$ cat config.mk
export PLATFORM = ihp-sg13g2
export DESIGN_NAME = d_npc_ras
export DESIGN_NICKNAME = d
export VERILOG_FILES = /design/src/rtl/d_npc_ras.sv
export SDC_FILE = /design/constraint.sdc
export NUM_CORES = 1
export LEC_CHECK = 0
export ABC_AREA = 1
export BUFFER_PORTS_ARGS = -buffer_cell sg13g2_buf_2
export CORE_MARGIN = 20
export CORE_UTILIZATION = 50
export DETAILED_ROUTE_END_ITERATION = 10
export GPL_ROUTABILITY_DRIVEN = 0
export PLACE_DENSITY = 0.68
export SLEW_MARGIN = 30
export SYNTH_ARGS = -nofsm -noshare
export SYNTH_HDL_FRONTEND = slang
export SYNTH_SLANG_ARGS = --single-unit
export TNS_END_PERCENT = 100
$ cat constraint.sdc
create_clock -name clk -period 12 [get_ports clk]
set_input_delay 2.4 -clock clk [delete_from_list [all_inputs] [get_ports clk]]
set_output_delay 2.4 -clock clk [all_outputs]
set_load 0.005 [all_outputs]
$ cat src/rtl/d_npc_ras.sv
// ---------------------------------------------------------------------------
// d_npc_ras
//
// Decode-stage next-PC unit with a circular return-address stack (RAS).
//
// The next-PC path picks the redirect target for eret, taken branches,
// jump-index and jump-register instructions. Next to it, the RAS records the
// return address (pc + 8, past the delay slot) of every call. Every `jr $ra`
// is checked against the forwarded register value, and any disagreement is
// flagged on ras_mispredict for the hazard and statistics logic.
//
// Parameters:
//   WIDTH      address/data width
//   RAS_DEPTH  number of RAS entries (power of two, at least 2)
//   PTR_W      pointer width, derived from RAS_DEPTH
//
// Ports:
//   clk, rst_n      clock; synchronous active-low reset
//   eret, epc       exception return and its target
//   sel             00 offset, 01 index, 10 register, 11 none
//   pc              D-stage PC
//   br_ctrl         branch condition from the comparator
//   imm16, imm26    sign-extended offset / fully formed jump-index target
//   ra              forwarded rs value
//   is_call/is_ret  jal/jalr and jr $31 in D
//   stall, flush    D stall (RAS holds) / pipeline flush (RAS cleared)
//   npc, is_npc     next PC and "override sequential fetch"
//   ras_top         predicted return address (0 when empty)
//   ras_valid       stack holds at least one entry
//   ras_count       number of valid entries, 0..RAS_DEPTH
//   ras_mispredict  return whose prediction differs from ra
//   ras_overflow    sticky: a call was pushed onto a full stack
//
// Optional feature (macro NPC_STATS_EN):
//   stat_taken      saturating count of unstalled cycles with is_npc
//   stat_mispredict saturating count of unstalled cycles with ras_mispredict
// ---------------------------------------------------------------------------
module d_npc_ras #(
    parameter int WIDTH     = 32,
    parameter int RAS_DEPTH = 8,
    localparam int PTR_W    = $clog2(RAS_DEPTH)
) (
    input  logic             clk,
    input  logic             rst_n,
    input  logic             eret,
    input  logic [WIDTH-1:0] epc,
    input  logic [1:0]       sel,
    input  logic [WIDTH-1:0] pc,
    input  logic             br_ctrl,
    input  logic [WIDTH-1:0] imm16,
    input  logic [WIDTH-1:0] imm26,
    input  logic [WIDTH-1:0] ra,
    input  logic             is_call,
    input  logic             is_ret,
    input  logic             stall,
    input  logic             flush,
    output logic [WIDTH-1:0] npc,
    output logic             is_npc,
    output logic [WIDTH-1:0] ras_top,
    output logic             ras_valid,
    output logic [PTR_W:0]   ras_count,
    output logic             ras_mispredict,
    output logic             ras_overflow
`ifdef NPC_STATS_EN
    ,
    output logic [31:0]      stat_taken,
    output logic [31:0]      stat_mispredict
`endif
);

    localparam logic [PTR_W:0] FULL_COUNT = (PTR_W+1)'(RAS_DEPTH);

    // RAS storage and bookkeeping
    logic [WIDTH-1:0] memQ [RAS_DEPTH];
    logic [PTR_W-1:0] tpQ, tpD;
    logic [PTR_W:0]   countQ, countD;
    logic             ovfQ, ovfD;

    // Write port into the entry array
    logic             memWe;
    logic [PTR_W-1:0] memWaddr;
    logic [WIDTH-1:0] memWdata;

    logic [PTR_W-1:0] tpTopIdx;
    logic             rasEmpty;
    logic             rasFull;
    logic [WIDTH-1:0] returnAddr;
    logic [WIDTH-1:0] branchTarget;

    // tp is the next free slot, so the newest entry lives one below it.
    // RAS_DEPTH is a power of two, so the pointer arithmetic wraps for free.
    assign tpTopIdx     = tpQ - PTR_W'(1);
    assign rasEmpty     = (countQ == '0);
    assign rasFull      = (countQ == FULL_COUNT);
    assign returnAddr   = pc + WIDTH'(8);
    assign branchTarget = pc + WIDTH'(4) + (imm16 << 2);

    // Next-PC selection in priority order: eret, taken branch, jump-index,
    // jump-register, then fall-through past the delay slot. A not-taken
    // branch still asserts is_npc; its target is then pc + 8.
    always_comb begin
        npc = returnAddr;
        if (eret) begin
            npc = epc;
        end else if (sel == 2'b00 && br_ctrl) begin
            npc = branchTarget;
        end else if (sel == 2'b01) begin
            npc = imm26;
        end else if (sel == 2'b10) begin
            npc = ra;
        end
    end

    assign is_npc = eret | (sel != 2'b11);

    // Prediction outputs read straight from the current stack state.
    assign ras_valid      = !rasEmpty;
    assign ras_top        = rasEmpty ? '0 : memQ[tpTopIdx];
    assign ras_count      = countQ;
    assign ras_overflow   = ovfQ;
    assign ras_mispredict = is_ret & (rasEmpty | (ras_top != ra));

    // Next-state of the stack. A flush empties it without touching the sticky
    // overflow flag; a stall freezes it. A combined call+ret (jalr $31)
    // replaces the top entry in place, unless the stack is empty, in which
    // case it behaves as a plain push. Pushing onto a full stack overwrites
    // the oldest entry, which is exactly the slot tp already points at.
    always_comb begin
        tpD      = tpQ;
        countD   = countQ;
        ovfD     = ovfQ;
        memWe    = 1'b0;
        memWaddr = tpQ;
        memWdata = returnAddr;
        if (flush) begin
            tpD    = '0;
            countD = '0;
        end else if (!stall) begin
            if (is_call && (!is_ret || rasEmpty)) begin
                memWe    = 1'b1;
                memWaddr = tpQ;
                tpD      = tpQ + PTR_W'(1);
                if (rasFull) begin
                    ovfD = 1'b1;
                end else begin
                    countD = countQ + (PTR_W+1)'(1);
                end
            end else if (is_call && is_ret) begin
                memWe    = 1'b1;
                memWaddr = tpTopIdx;
            end else if (is_ret && !rasEmpty) begin
                tpD    = tpTopIdx;
                countD = countQ - (PTR_W+1)'(1);
            end
        end
    end

    // Pointer, count and overflow registers with synchronous reset.
    always_ff @(posedge clk) begin
        if (!rst_n) begin
            tpQ    <= '0;
            countQ <= '0;
            ovfQ   <= 1'b0;
        end else begin
            tpQ    <= tpD;
            countQ <= countD;
            ovfQ   <= ovfD;
        end
    end

    // Entry array. Contents are left alone on reset; count gates visibility.
    always_ff @(posedge clk) begin
        if (rst_n && memWe) begin
            memQ[memWaddr] <= memWdata;
        end
    end

`ifdef NPC_STATS_EN
    logic [31:0] statTakenQ, statTakenD;
    logic [31:0] statMisQ, statMisD;

    // Saturating event counters; flush does not clear them.
    always_comb begin
        statTakenD = statTakenQ;
        statMisD   = statMisQ;
        if (!stall && is_npc && (statTakenQ != 32'hFFFF_FFFF)) begin
            statTakenD = statTakenQ + 32'd1;
        end
        if (!stall && ras_mispredict && (statMisQ != 32'hFFFF_FFFF)) begin
            statMisD = statMisQ + 32'd1;
        end
    end

    always_ff @(posedge clk) begin
        if (!rst_n) begin
            statTakenQ <= '0;
            statMisQ   <= '0;
        end else begin
            statTakenQ <= statTakenD;
            statMisQ   <= statMisD;
        end
    end

    assign stat_taken      = statTakenQ;
    assign stat_mispredict = statMisQ;
`endif

endmodule

-- After elaboration in Yosys (flattened, before gate mapping)
Memory sizes are Yosys's and may differ from the RTL's.
Index checks and enable logic that the tools add are counted.
- register bits: 8
- memories: 1
- memory bits (read-only): 0
- bits in writable memories: 256
- output and inout bits: 72
- latch bits: 0
- input port bits: 170
- reduce and logical (&&, ||, !) cells: 15
- magnitude comparators: 0
- equality and inequality tests: 7
- multiply operators: 0
- divide/modulo/power cells: 0
- bitwise operators: 6
- multiplexer cells: 22
- $add $sub $neg: 7
- shifts and indexed selects: 0
- memory list (memory ; words ; width ; read ports ; clocked after Yosys merged registers in ; write ports ; line ; source):
    memQ ; 8 ; 32 ; 1 ; 0 ; 1 ; 74 ; logic [WIDTH-1:0] memQ [RAS_DEPTH];
- operator list (kind ; number):
    2-to-1 mux 32 bit ; 5
    adder 32 x 3 -> 32 bit, second input constant ; 1
    adder 32 bit ; 1
    adder 32 x 4 -> 32 bit, second input constant ; 1
    != test 32 bit ; 1
    2-to-1 mux 3 bit ; 7
    2-to-1 mux 4 bit ; 4
    AND reduction 4 bit ; 2
    2-to-1 mux 1 bit ; 6
    != test 2 bit, second input constant ; 3
    logical AND 1 bit ; 5
    adder 4 x 1 -> 4 bit, second input constant ; 1
    == test 4 bit, second input constant ; 1
    logical NOT 4 bit ; 1
    subtractor 4 x 1 -> 4 bit, second input constant ; 1
    adder 3 x 1 -> 3 bit, second input constant ; 1
    NOT 1 bit ; 3
    AND reduction 3 bit ; 1
    subtractor 3 x 1 -> 3 bit, second input constant ; 1
    == test 2 x 1 -> 1 bit, second input constant ; 1
    == test 2 bit, second input constant ; 1
    logical NOT 1 bit ; 2
    logical NOT 2 bit ; 1
    bitwise OR 1 bit ; 2
    other kinds (4) ; 4

-- Logic depth before layout (Yosys ltp)
Gate-level depths: netlist (run 1).
- depth in word-level cells: 9
- gate-level depth with buffers: 32

-- Worst setup path after synthesis (run 1)
No wires, ideal clock.
- path type: input port to output port
- start point: input pc[5]
- end point: output npc[30]
- buffers on the path: 4
- slack: 4.888 ns
- arrival: 4.712 ns
- stages on the path: 29
- data required time: 9.600 ns
- cells stage by stage: buf_4 -> nor2b_2 -> nand2_2 -> nor2b_2 -> nand2_2 -> nor2b_2 -> nand2_2 -> nor2b_2 -> nand2_2 -> nor2_2 -> nand2_2 -> nor3_2 -> nand2_2 -> nor2_2 -> nand3_1 -> buf_4 -> nor2_2 -> nand3_1 -> nor3_2 -> nand3_1 -> buf_4 -> nor3_2 -> xnor2_1 -> buf_8 -> nand2_2 -> nand2_2 -> o21ai_1 -> a21oi_2 -> a21oi_2
- word-level cells in the longest chain between the ends: 5
- RTL lines (element ; line ; source):
    start: declaration ; 48 ; input logic [WIDTH-1:0] pc,
    branches (longest 3 deep; another with adder 32 x 3 -> 32 bit) ; - ;
    2-to-1 mux 32 bit (*) ; 105 ; end else if (sel == 2'b00 && br_ctrl) begin
    2-to-1 mux 32 bit (*) ; 103 ; if (eret) begin
    end: declaration ; 57 ; output logic [WIDTH-1:0] npc,
Mark *: on every way between the ends.

-- Final worst setup path (run 1)
- start point: input pc[3]
- end point: output npc[31]
Same word-level chain as after synthesis.

==> reports/results.tsv, run 1 <==
metric	value	unit
clkSinkCount	264	
cts_tree	built	
cts_root_buf	buf_8	
hp-class	register to register	
syn2layout_area_growth	19.9	%
worst_hold_slack	0.287	ns
clockBufferDepth	3	
final_cells	2520	
slowest_delay	0.22	ns
slew_headroom	0.746	
arrival	5.27	ns
multi_input_area	13300	sq um
path_clk_slew	0.03	ns
dp_hpwl	59.5	mm
post-cts-setup-buffers	0	
fp.dieH	280	um
fillers	3010	
dieArea	78300	sq um
crit_path_top_delay_cell	nand3_1	
track_usage	0.119	
reg2reg_to	memQ[3][24]	
p_per_area	70.2	nW/um^2
drv_fanout	0	
hold_viol_final	0	
cts_buffers	42	
grt_pass1_wl	108	mm
tns	0	ns
vias_per_cell	5.99	
synthMostInstantiatedCell	dfrbpq_1	
rsz0062_at_grt	no	
nWellTaps	0	
drt-wirelength-per-cell	29.0	um
setup_viol	0	
clock_latency	0.31	ns
worst_path_most_repeated_cell	nand2_2	
ys_ff_latch	264	
drtPass1Iterations	5	
wirelength	73.0	mm
skew	0.00483	ns
r2r-start	tpQ[0]	
required	9.60	ns
drv_slew	0	
crit_type	primary input to output port	
drive_gt1_frac	0.123	
overflow	0	
yosysTopAreaCell	dfrbpq_1	
tightest_slew	0.636	ns
synthTopCellsByArea	dfrbpq_1 (45%), a21oi_1 (6.4%), nand2_1 (5.5%)	
antenna_found_initial	0	
cts_resized	0	
io_pins	242	
ant_nets	0	
avgSynthCellArea	14.5	sq um
start_util	0.513	
yosys_warnings	1	
num_vias	15100	
nNetsFinal	2685	
reg2reg_slack	9.27	ns
whs_path_depth	2	
synth_cells	1978	
path_max_fanout	7	
cts_hold_buf	0	
placedCellCount	2471	
row_count	62	
ys_seq_area_frac	0.450	
cellLeakagePower	1.53	uW
drt-initial-drc-count	887	
ff2ff_path_depth	13	
fin_crit	7.67	ns
dieWidth	280	um
grt_pass1_vias	15000	
grt_start_max_net_pins	9	
cts_max_level	3	
maxCapViolations	0	
worst_hold_path.endpoint	memQ[0][16]	
num_antenna_cells	0	
period_share	0.639	
irDropWorstVdd	850	uV
io_buffers	239	
critPathLaunchType	primary input	
synth_area	28800	sq um
synth_top_cells_by_count	dfrbpq_1 (264), nand2_1 (217), a21oi_1 (204)	
seqCellArea	12900	sq um
timing.fmax	0.130	GHz
power.total	2420	uW
fp.coreArea	56100	sq um
status	finished, final reports clean	
synth.distinct_cells	36	
min_from	memQ[0][16]	
drcViolationCount	0	
synthFlopType	dfrbpq_1	
synth_top_area_share	0.450	
end_kind	output port	
==> where the power goes <==
part / switching, uW / internal, uW
Combinational: 165 / 117
Clock: 270 / 537
Sequential: 28.6 / 1300
==> worst max-delay path by stage <==
stage                          to  slack, ns  cells after the start  startpoint
after floorplan           npc[30]       4.89                     29       pc[5]
after global placement    npc[30]       4.44                     28       pc[3]
after detailed placement  npc[31]       4.37                     29       pc[3]
after CTS                 npc[31]       4.37                     29       pc[3]
after global routing      npc[31]       3.99                     29       pc[3]
final                     npc[31]       4.33                     29       pc[3]
==> logic make-up (layout without fill, tap and decap cells) <==
kind of cell / count (synthesis) / count (layout) / synth area share
AOI/OAI and AO/OA: 512 / 512 / 0.175
xor gates and xnor gates: 98 / 98 / 0.0494
buffers and inverters: 345 / 624 / 0.0877
DFF: 264 / 264 / 0.450
muxes: 72 / 72 / 0.0454
other: 1 / 264 / 0.000252
and+or+nand+nor: 686 / 686 / 0.193
==> sequential cells by signal, summed over array words and instances, names as in the netlist <==
| name | count |
|---|---|
| memQ | 256 |
| ras_count | 4 |
| tpQ | 3 |
| ras_overflow | 1 |
==> through the flow <==
stage	area, sq um	setup slack [ns]	utilization
4_1_cts	34500	4.37	0.615
3_5_place_dp	32500	4.37	0.578
6_report	34500	4.33	0.615
5_1_grt	34500	3.99	0.615
3_3_place_gp	32500	4.44	0.578
2_1_floorplan	30700	4.89	-
==> routing by layer <==
layer   vias up  GRT usage  routed length [um]
Metal5        -          0                   3
Metal4        2   0.000991                3260
Metal3      487      0.195               32600
Metal2     6938      0.290               37200
Metal1     7668          -                   -
==> critical path: cells and delay by family <==
family | cells | cell delay [ns]
buffers and inverters | 2 | 0.20
AO/OA/AOI/OAI | 2 | 0.17
AND/OR/NAND/NOR | 25 | 2.50
==> area by class of cell <==
type / instances / share of cell area
flip-flops and latches: 264 / 0.375
tie cells: 264 / 0.0555
repair buffers: 409 / 0.0986
multi-input cells: 1368 / 0.386
inverters: 166 / 0.0263
clock buffers: 49 / 0.0587
==> layout by cell type (no fill, tap or decap), drive strengths merged, types with 3 or more instances in the layout <==
| cell type | instances |
|---|---|
| buf | 458 |
| dfrbpq | 264 |
| tiehi | 264 |
| nand2 | 226 |
| a21oi | 206 |
| nor2 | 204 |
| inv | 166 |
| o21ai | 145 |
| nand3 | 139 |
| a22oi | 138 |
| mux2 | 72 |
| nand2b | 67 |
| xnor2 | 61 |
| xor2 | 37 |
| a221oi | 20 |
| and2 | 15 |
| nor2b | 11 |
| nor3 | 9 |
| nand4 | 8 |
| a21o | 3 |
| nor4 | 3 |
Power figures use the tool's default switching activity.
==> inputs of run 2 (changes only) <==
PLACE_DENSITY = 0.71   (was 0.68)
clock period = 7 ns   (was 12 ns; I/O delays follow)
==> reports/results.tsv, run 2 (synthesis results as in run 1) <==
metric	value	unit
final_cells	2521	
seqCellArea	12900	sq um
path_max_fanout	7	
dieWidth	280	um
drive_gt1_frac	0.123	
arrival	4.28	ns
skew	0.0132	ns
final_design_area_no_fill	34500	sq um
top_layer_used	Metal5	
hold_viol_final	0	
clock_latency	0.31	ns
num_antenna_cells	0	
worst_path_most_repeated_cell	nand2_2	
wl_metal3	34.2	mm
crit_type	primary input to output port	
fp.coreArea	56100	sq um
wl_metal2	36.7	mm
nWellTaps	0	
grt_pass1_vias	15100	
ant_nets	0	
top_register	memQ	
wirelength	74.2	mm
fin_crit	5.68	ns
dr_wl_metal4	3.07	mm
tns	0	ns
drt-wirelength-per-cell	29.4	um
slowest_delay	0.23	ns
start_util	0.513	
crit_path_top_delay_cell	nand3_1	
final_cell_mix	dfrbpq_1 (264), tiehi (264), buf_2 (239)	
drtPass1Iterations	5	
critPathLaunch	pc[3]	
cts_root_buf	buf_8	
cts_tree	built	
min_from	memQ[0][0]	
multi_input_area	13300	sq um
dieArea	78300	sq um
post-cts-setup-buffers	0	
path_clk_slew	0.03	ns
setup_viol	0	
status	finished, final reports clean	
clkSinkCount	264	
dp_hpwl	60.0	mm
grt_start_max_net_pins	9	
worst_hold_slack	0.290	ns
fp.dieH	280	um
r2r-start	ras_count[0]	
row_count	62	
vias_per_cell	6.03	
syn2layout_area_growth	19.9	%
crit_buf_inv	2	
cts_max_level	3	
rsz0062_at_grt	no	
cts_buffers	42	
hp-class	register to register	
largest_register_ffs	256	
placedCellCount	2472	
end_kind	output port	
timing.fmax	0.176	GHz
drcViolationCount	0	
p_per_area	120	nW/um^2
io_buffers	239	
maxCapViolations	0	
antenna_found_initial	0	
drv_slew	0	
critPathLaunchType	primary input	
fillers	3037	
drv_fanout	0	
io_pins	242	
period_share	0.812	
irDropWorstVdd	2460	uV
cts_hold_buf	0	
clockBufferDepth	3	
num_vias	15200	
overflow	0	
cts_resized	0	
dpl_cell_area	32500	sq um
slew_headroom	0.753	
required	5.60	ns
drt-initial-drc-count	854	
nNetsFinal	2686	
track_usage	0.121	
grt_pass1_wl	109	mm
critical-path-top-delay-family	simple AND/OR/NAND/NOR gates	
cellLeakagePower	1.53	uW
tightest_slew	0.620	ns
-- run 2: cell count changes in the layout (fill, tap and decap cells not counted) --
| cell | before | now |
|---|---|---|
| buf_1 | 170 | 171 |
-- run 2: power by group --
part | switching [uW] | internal [uW]
logic | 286 | 201
registers | 49.0 | 2230
clock network | 459 | 921
-- run 2: per-layer routing --
layer   vias to the layer above  track usage
Metal3                      459        0.205
Metal1                     7645            -
Metal2                     7081        0.282
Metal5                        -            0
Metal4                       19      0.00495
-- run 2: worst paths after layout --
| check | endpoint | slack (ns) | cells after the start |
|---|---|---|---|
| min | memQ[0][0] | 0.29 | 2 |
| max reg2reg | memQ[5][28] | 3.99 | 16 |
| min reg2reg | memQ[0][0] | 0.29 | 2 |
| max | npc[31] | 1.32 | 29 |
-- run 2: through the flow --
step | util | total power, uW | worst slack [ns]
floorplan | - | 2610 | 1.89
CTS | 0.615 | 4150 | 1.38
finish | 0.615 | 4150 | 1.32
global route | 0.615 | 4270 | 1.04
global placement | 0.579 | 2760 | 1.51
detailed placement | 0.579 | 2770 | 1.38
-- run 2: area by class of cell --
| type | count | share of cell area |
|---|---|---|
| clock buffer | 49 | 0.0587 |
| inverter | 166 | 0.0263 |
| multi-input combinational | 1368 | 0.386 |
| sequential | 264 | 0.375 |
| tie | 264 | 0.0555 |
| timing repair buffer | 410 | 0.0988 |
-- run 2: tightest hold or removal path: stages (launching register included) --
cell	delay, ns
dfrbpq_1	0.17
nand2_1	0.04
o21ai_1	0.04
==> inputs of run 3 (changes only) <==
PLACE_DENSITY = 0.68   (was 0.71)
clock period = 5.33 ns   (was 7 ns; I/O delays follow)
==> reports/results.tsv, run 3 (synthesis results as in run 1) <==
metric	value	unit
status	finished, final reports clean	
fin_crit	4.94	ns
critPathLaunch	pc[3]	
fillers	3035	
overflow	0	
setup_viol	0	
antenna_found_initial	0	
hold_viol_final	0	
final_cell_mix	dfrbpq_1 (264), tiehi (264), buf_2 (239)	
period_share	0.928	
drcViolationCount	0	
maxCapViolations	0	
arrival	3.88	ns
tightest_slew	0.625	ns
fp.dieH	280	um
clockBufferDepth	3	
cts_root_buf	buf_8	
crit_path_end	npc[30]	
path_clk_slew	0.03	ns
fp.coreArea	56100	sq um
num_antenna_cells	0	
dieArea	78300	sq um
dp_hpwl	59.9	mm
reg2reg_to	memQ[3][17]	
final_design_area_no_fill	34500	sq um
syn2layout_area_growth	19.8	%
drtPass1Iterations	5	
num_vias	15200	
start_util	0.513	
placedCellCount	2469	
top_register	memQ	
io_pins	242	
timing.fmax	0.202	GHz
crit_type	primary input to output port	
drv_fanout	0	
hp-class	register to register	
end_kind	output port	
p_per_area	158	nW/um^2
critPathLaunchType	primary input	
drt-wirelength-per-cell	29.0	um
nWellTaps	0	
ant_nets	0	
row_count	62	
io_buffers	239	
clock_latency	0.31	ns
power.total	5450	uW
drive_gt1_frac	0.124	
dieWidth	280	um
grt_pass1_wl	108	mm
cts_max_level	3	
drt-initial-drc-count	891	
path_max_fanout	7	
final_cells	2518	
cts_tree	built	
cellLeakagePower	1.53	uW
grt_pass1_vias	14900	
slew_headroom	0.751	
cts_resized	0	
rsz0062_at_grt	no	
r2r-start	tpQ[0]	
dpl_cell_area	32500	sq um
track_usage	0.119	
cts_buffers	42	
reg2reg_slack	2.83	ns
tns	0	ns
skew	0.0114	ns
worst_hold_slack	0.289	ns
vias_per_cell	6.03	
drv_slew	0	
required	4.26	ns
wirelength	73.0	mm
ff2ff_path_depth	13	
post-cts-setup-buffers	0	
whs_path_depth	2	
clkSinkCount	264	
cts_hold_buf	0	
grt_start_max_net_pins	9	
nNetsFinal	2683	
irDropWorstVdd	4020	uV
largest_register_ffs	256	
[run 3: area by class of cell]
type	count	area, sq um	share of cell area
Multi-Input combinational cell	1368	13300	0.386
Sequential cell	264	12900	0.375
Timing Repair Buffer	407	3390	0.0982
Clock buffer	49	2030	0.0588
Tie cell	264	1920	0.0556
Inverter	166	907	0.0263
[run 3: worst max-delay path, cell delays in order]
cell	delay (ns)
buf_2	0.10
nand2_2	0.07
nor2b_2	0.08
nand2_2	0.07
nor2b_2	0.08
nand2_2	0.08
nor2b_2	0.09
nand2_2	0.08
nor2b_2	0.08
nand2_2	0.07
nor2_2	0.08
nand2_2	0.08
nor3_2	0.11
nand2_2	0.08
nor2_2	0.09
nand3_1	0.19
nor2_2	0.12
nand3_1	0.15
nor3_2	0.13
nand3_1	0.22
nor3_2	0.18
xnor2_1	0.16
nand2_2	0.07
nand2_2	0.04
o21ai_1	0.06
a21oi_2	0.10
a21oi_2	0.08
buf_2	0.09
[run 3: worst min-delay path by stage]
stage,slack (ns),endpoint,from
2_1_floorplan,0.27,memQ[4][2],memQ[4][2]
3_3_place_gp,0.28,memQ[7][2],memQ[7][2]
3_5_place_dp,0.28,memQ[6][14],memQ[6][14]
4_1_cts,0.29,memQ[4][0],memQ[4][0]
5_1_grt,0.30,memQ[4][0],memQ[4][0]
6_report,0.29,memQ[0][16],memQ[0][16]
[run 3: report_power, final]
part	internal [uW]	switching, uW	total (uW)
clock network	1210	604	1810
registers	2930	64.5	3000
logic	264	371	635
[run 3: through the flow]
stage / utilization / worst slack [ns]
final: 0.614 / 0.386
after global routing: 0.614 / 0.0693
after CTS: 0.614 / 0.444
after detailed placement: 0.578 / 0.439
after global placement: 0.578 / 0.510
after floorplan: - / 0.886
[run 3: per-layer routing]
metal / wire length [um] / global-route usage / part of all wire
Metal2: 37500 / 0.289 / 0.51
Metal3: 32800 / 0.197 / 0.45
Metal5: 44 / 0 / 0.00060
Metal4: 2670 / 0.000881 / 0.037
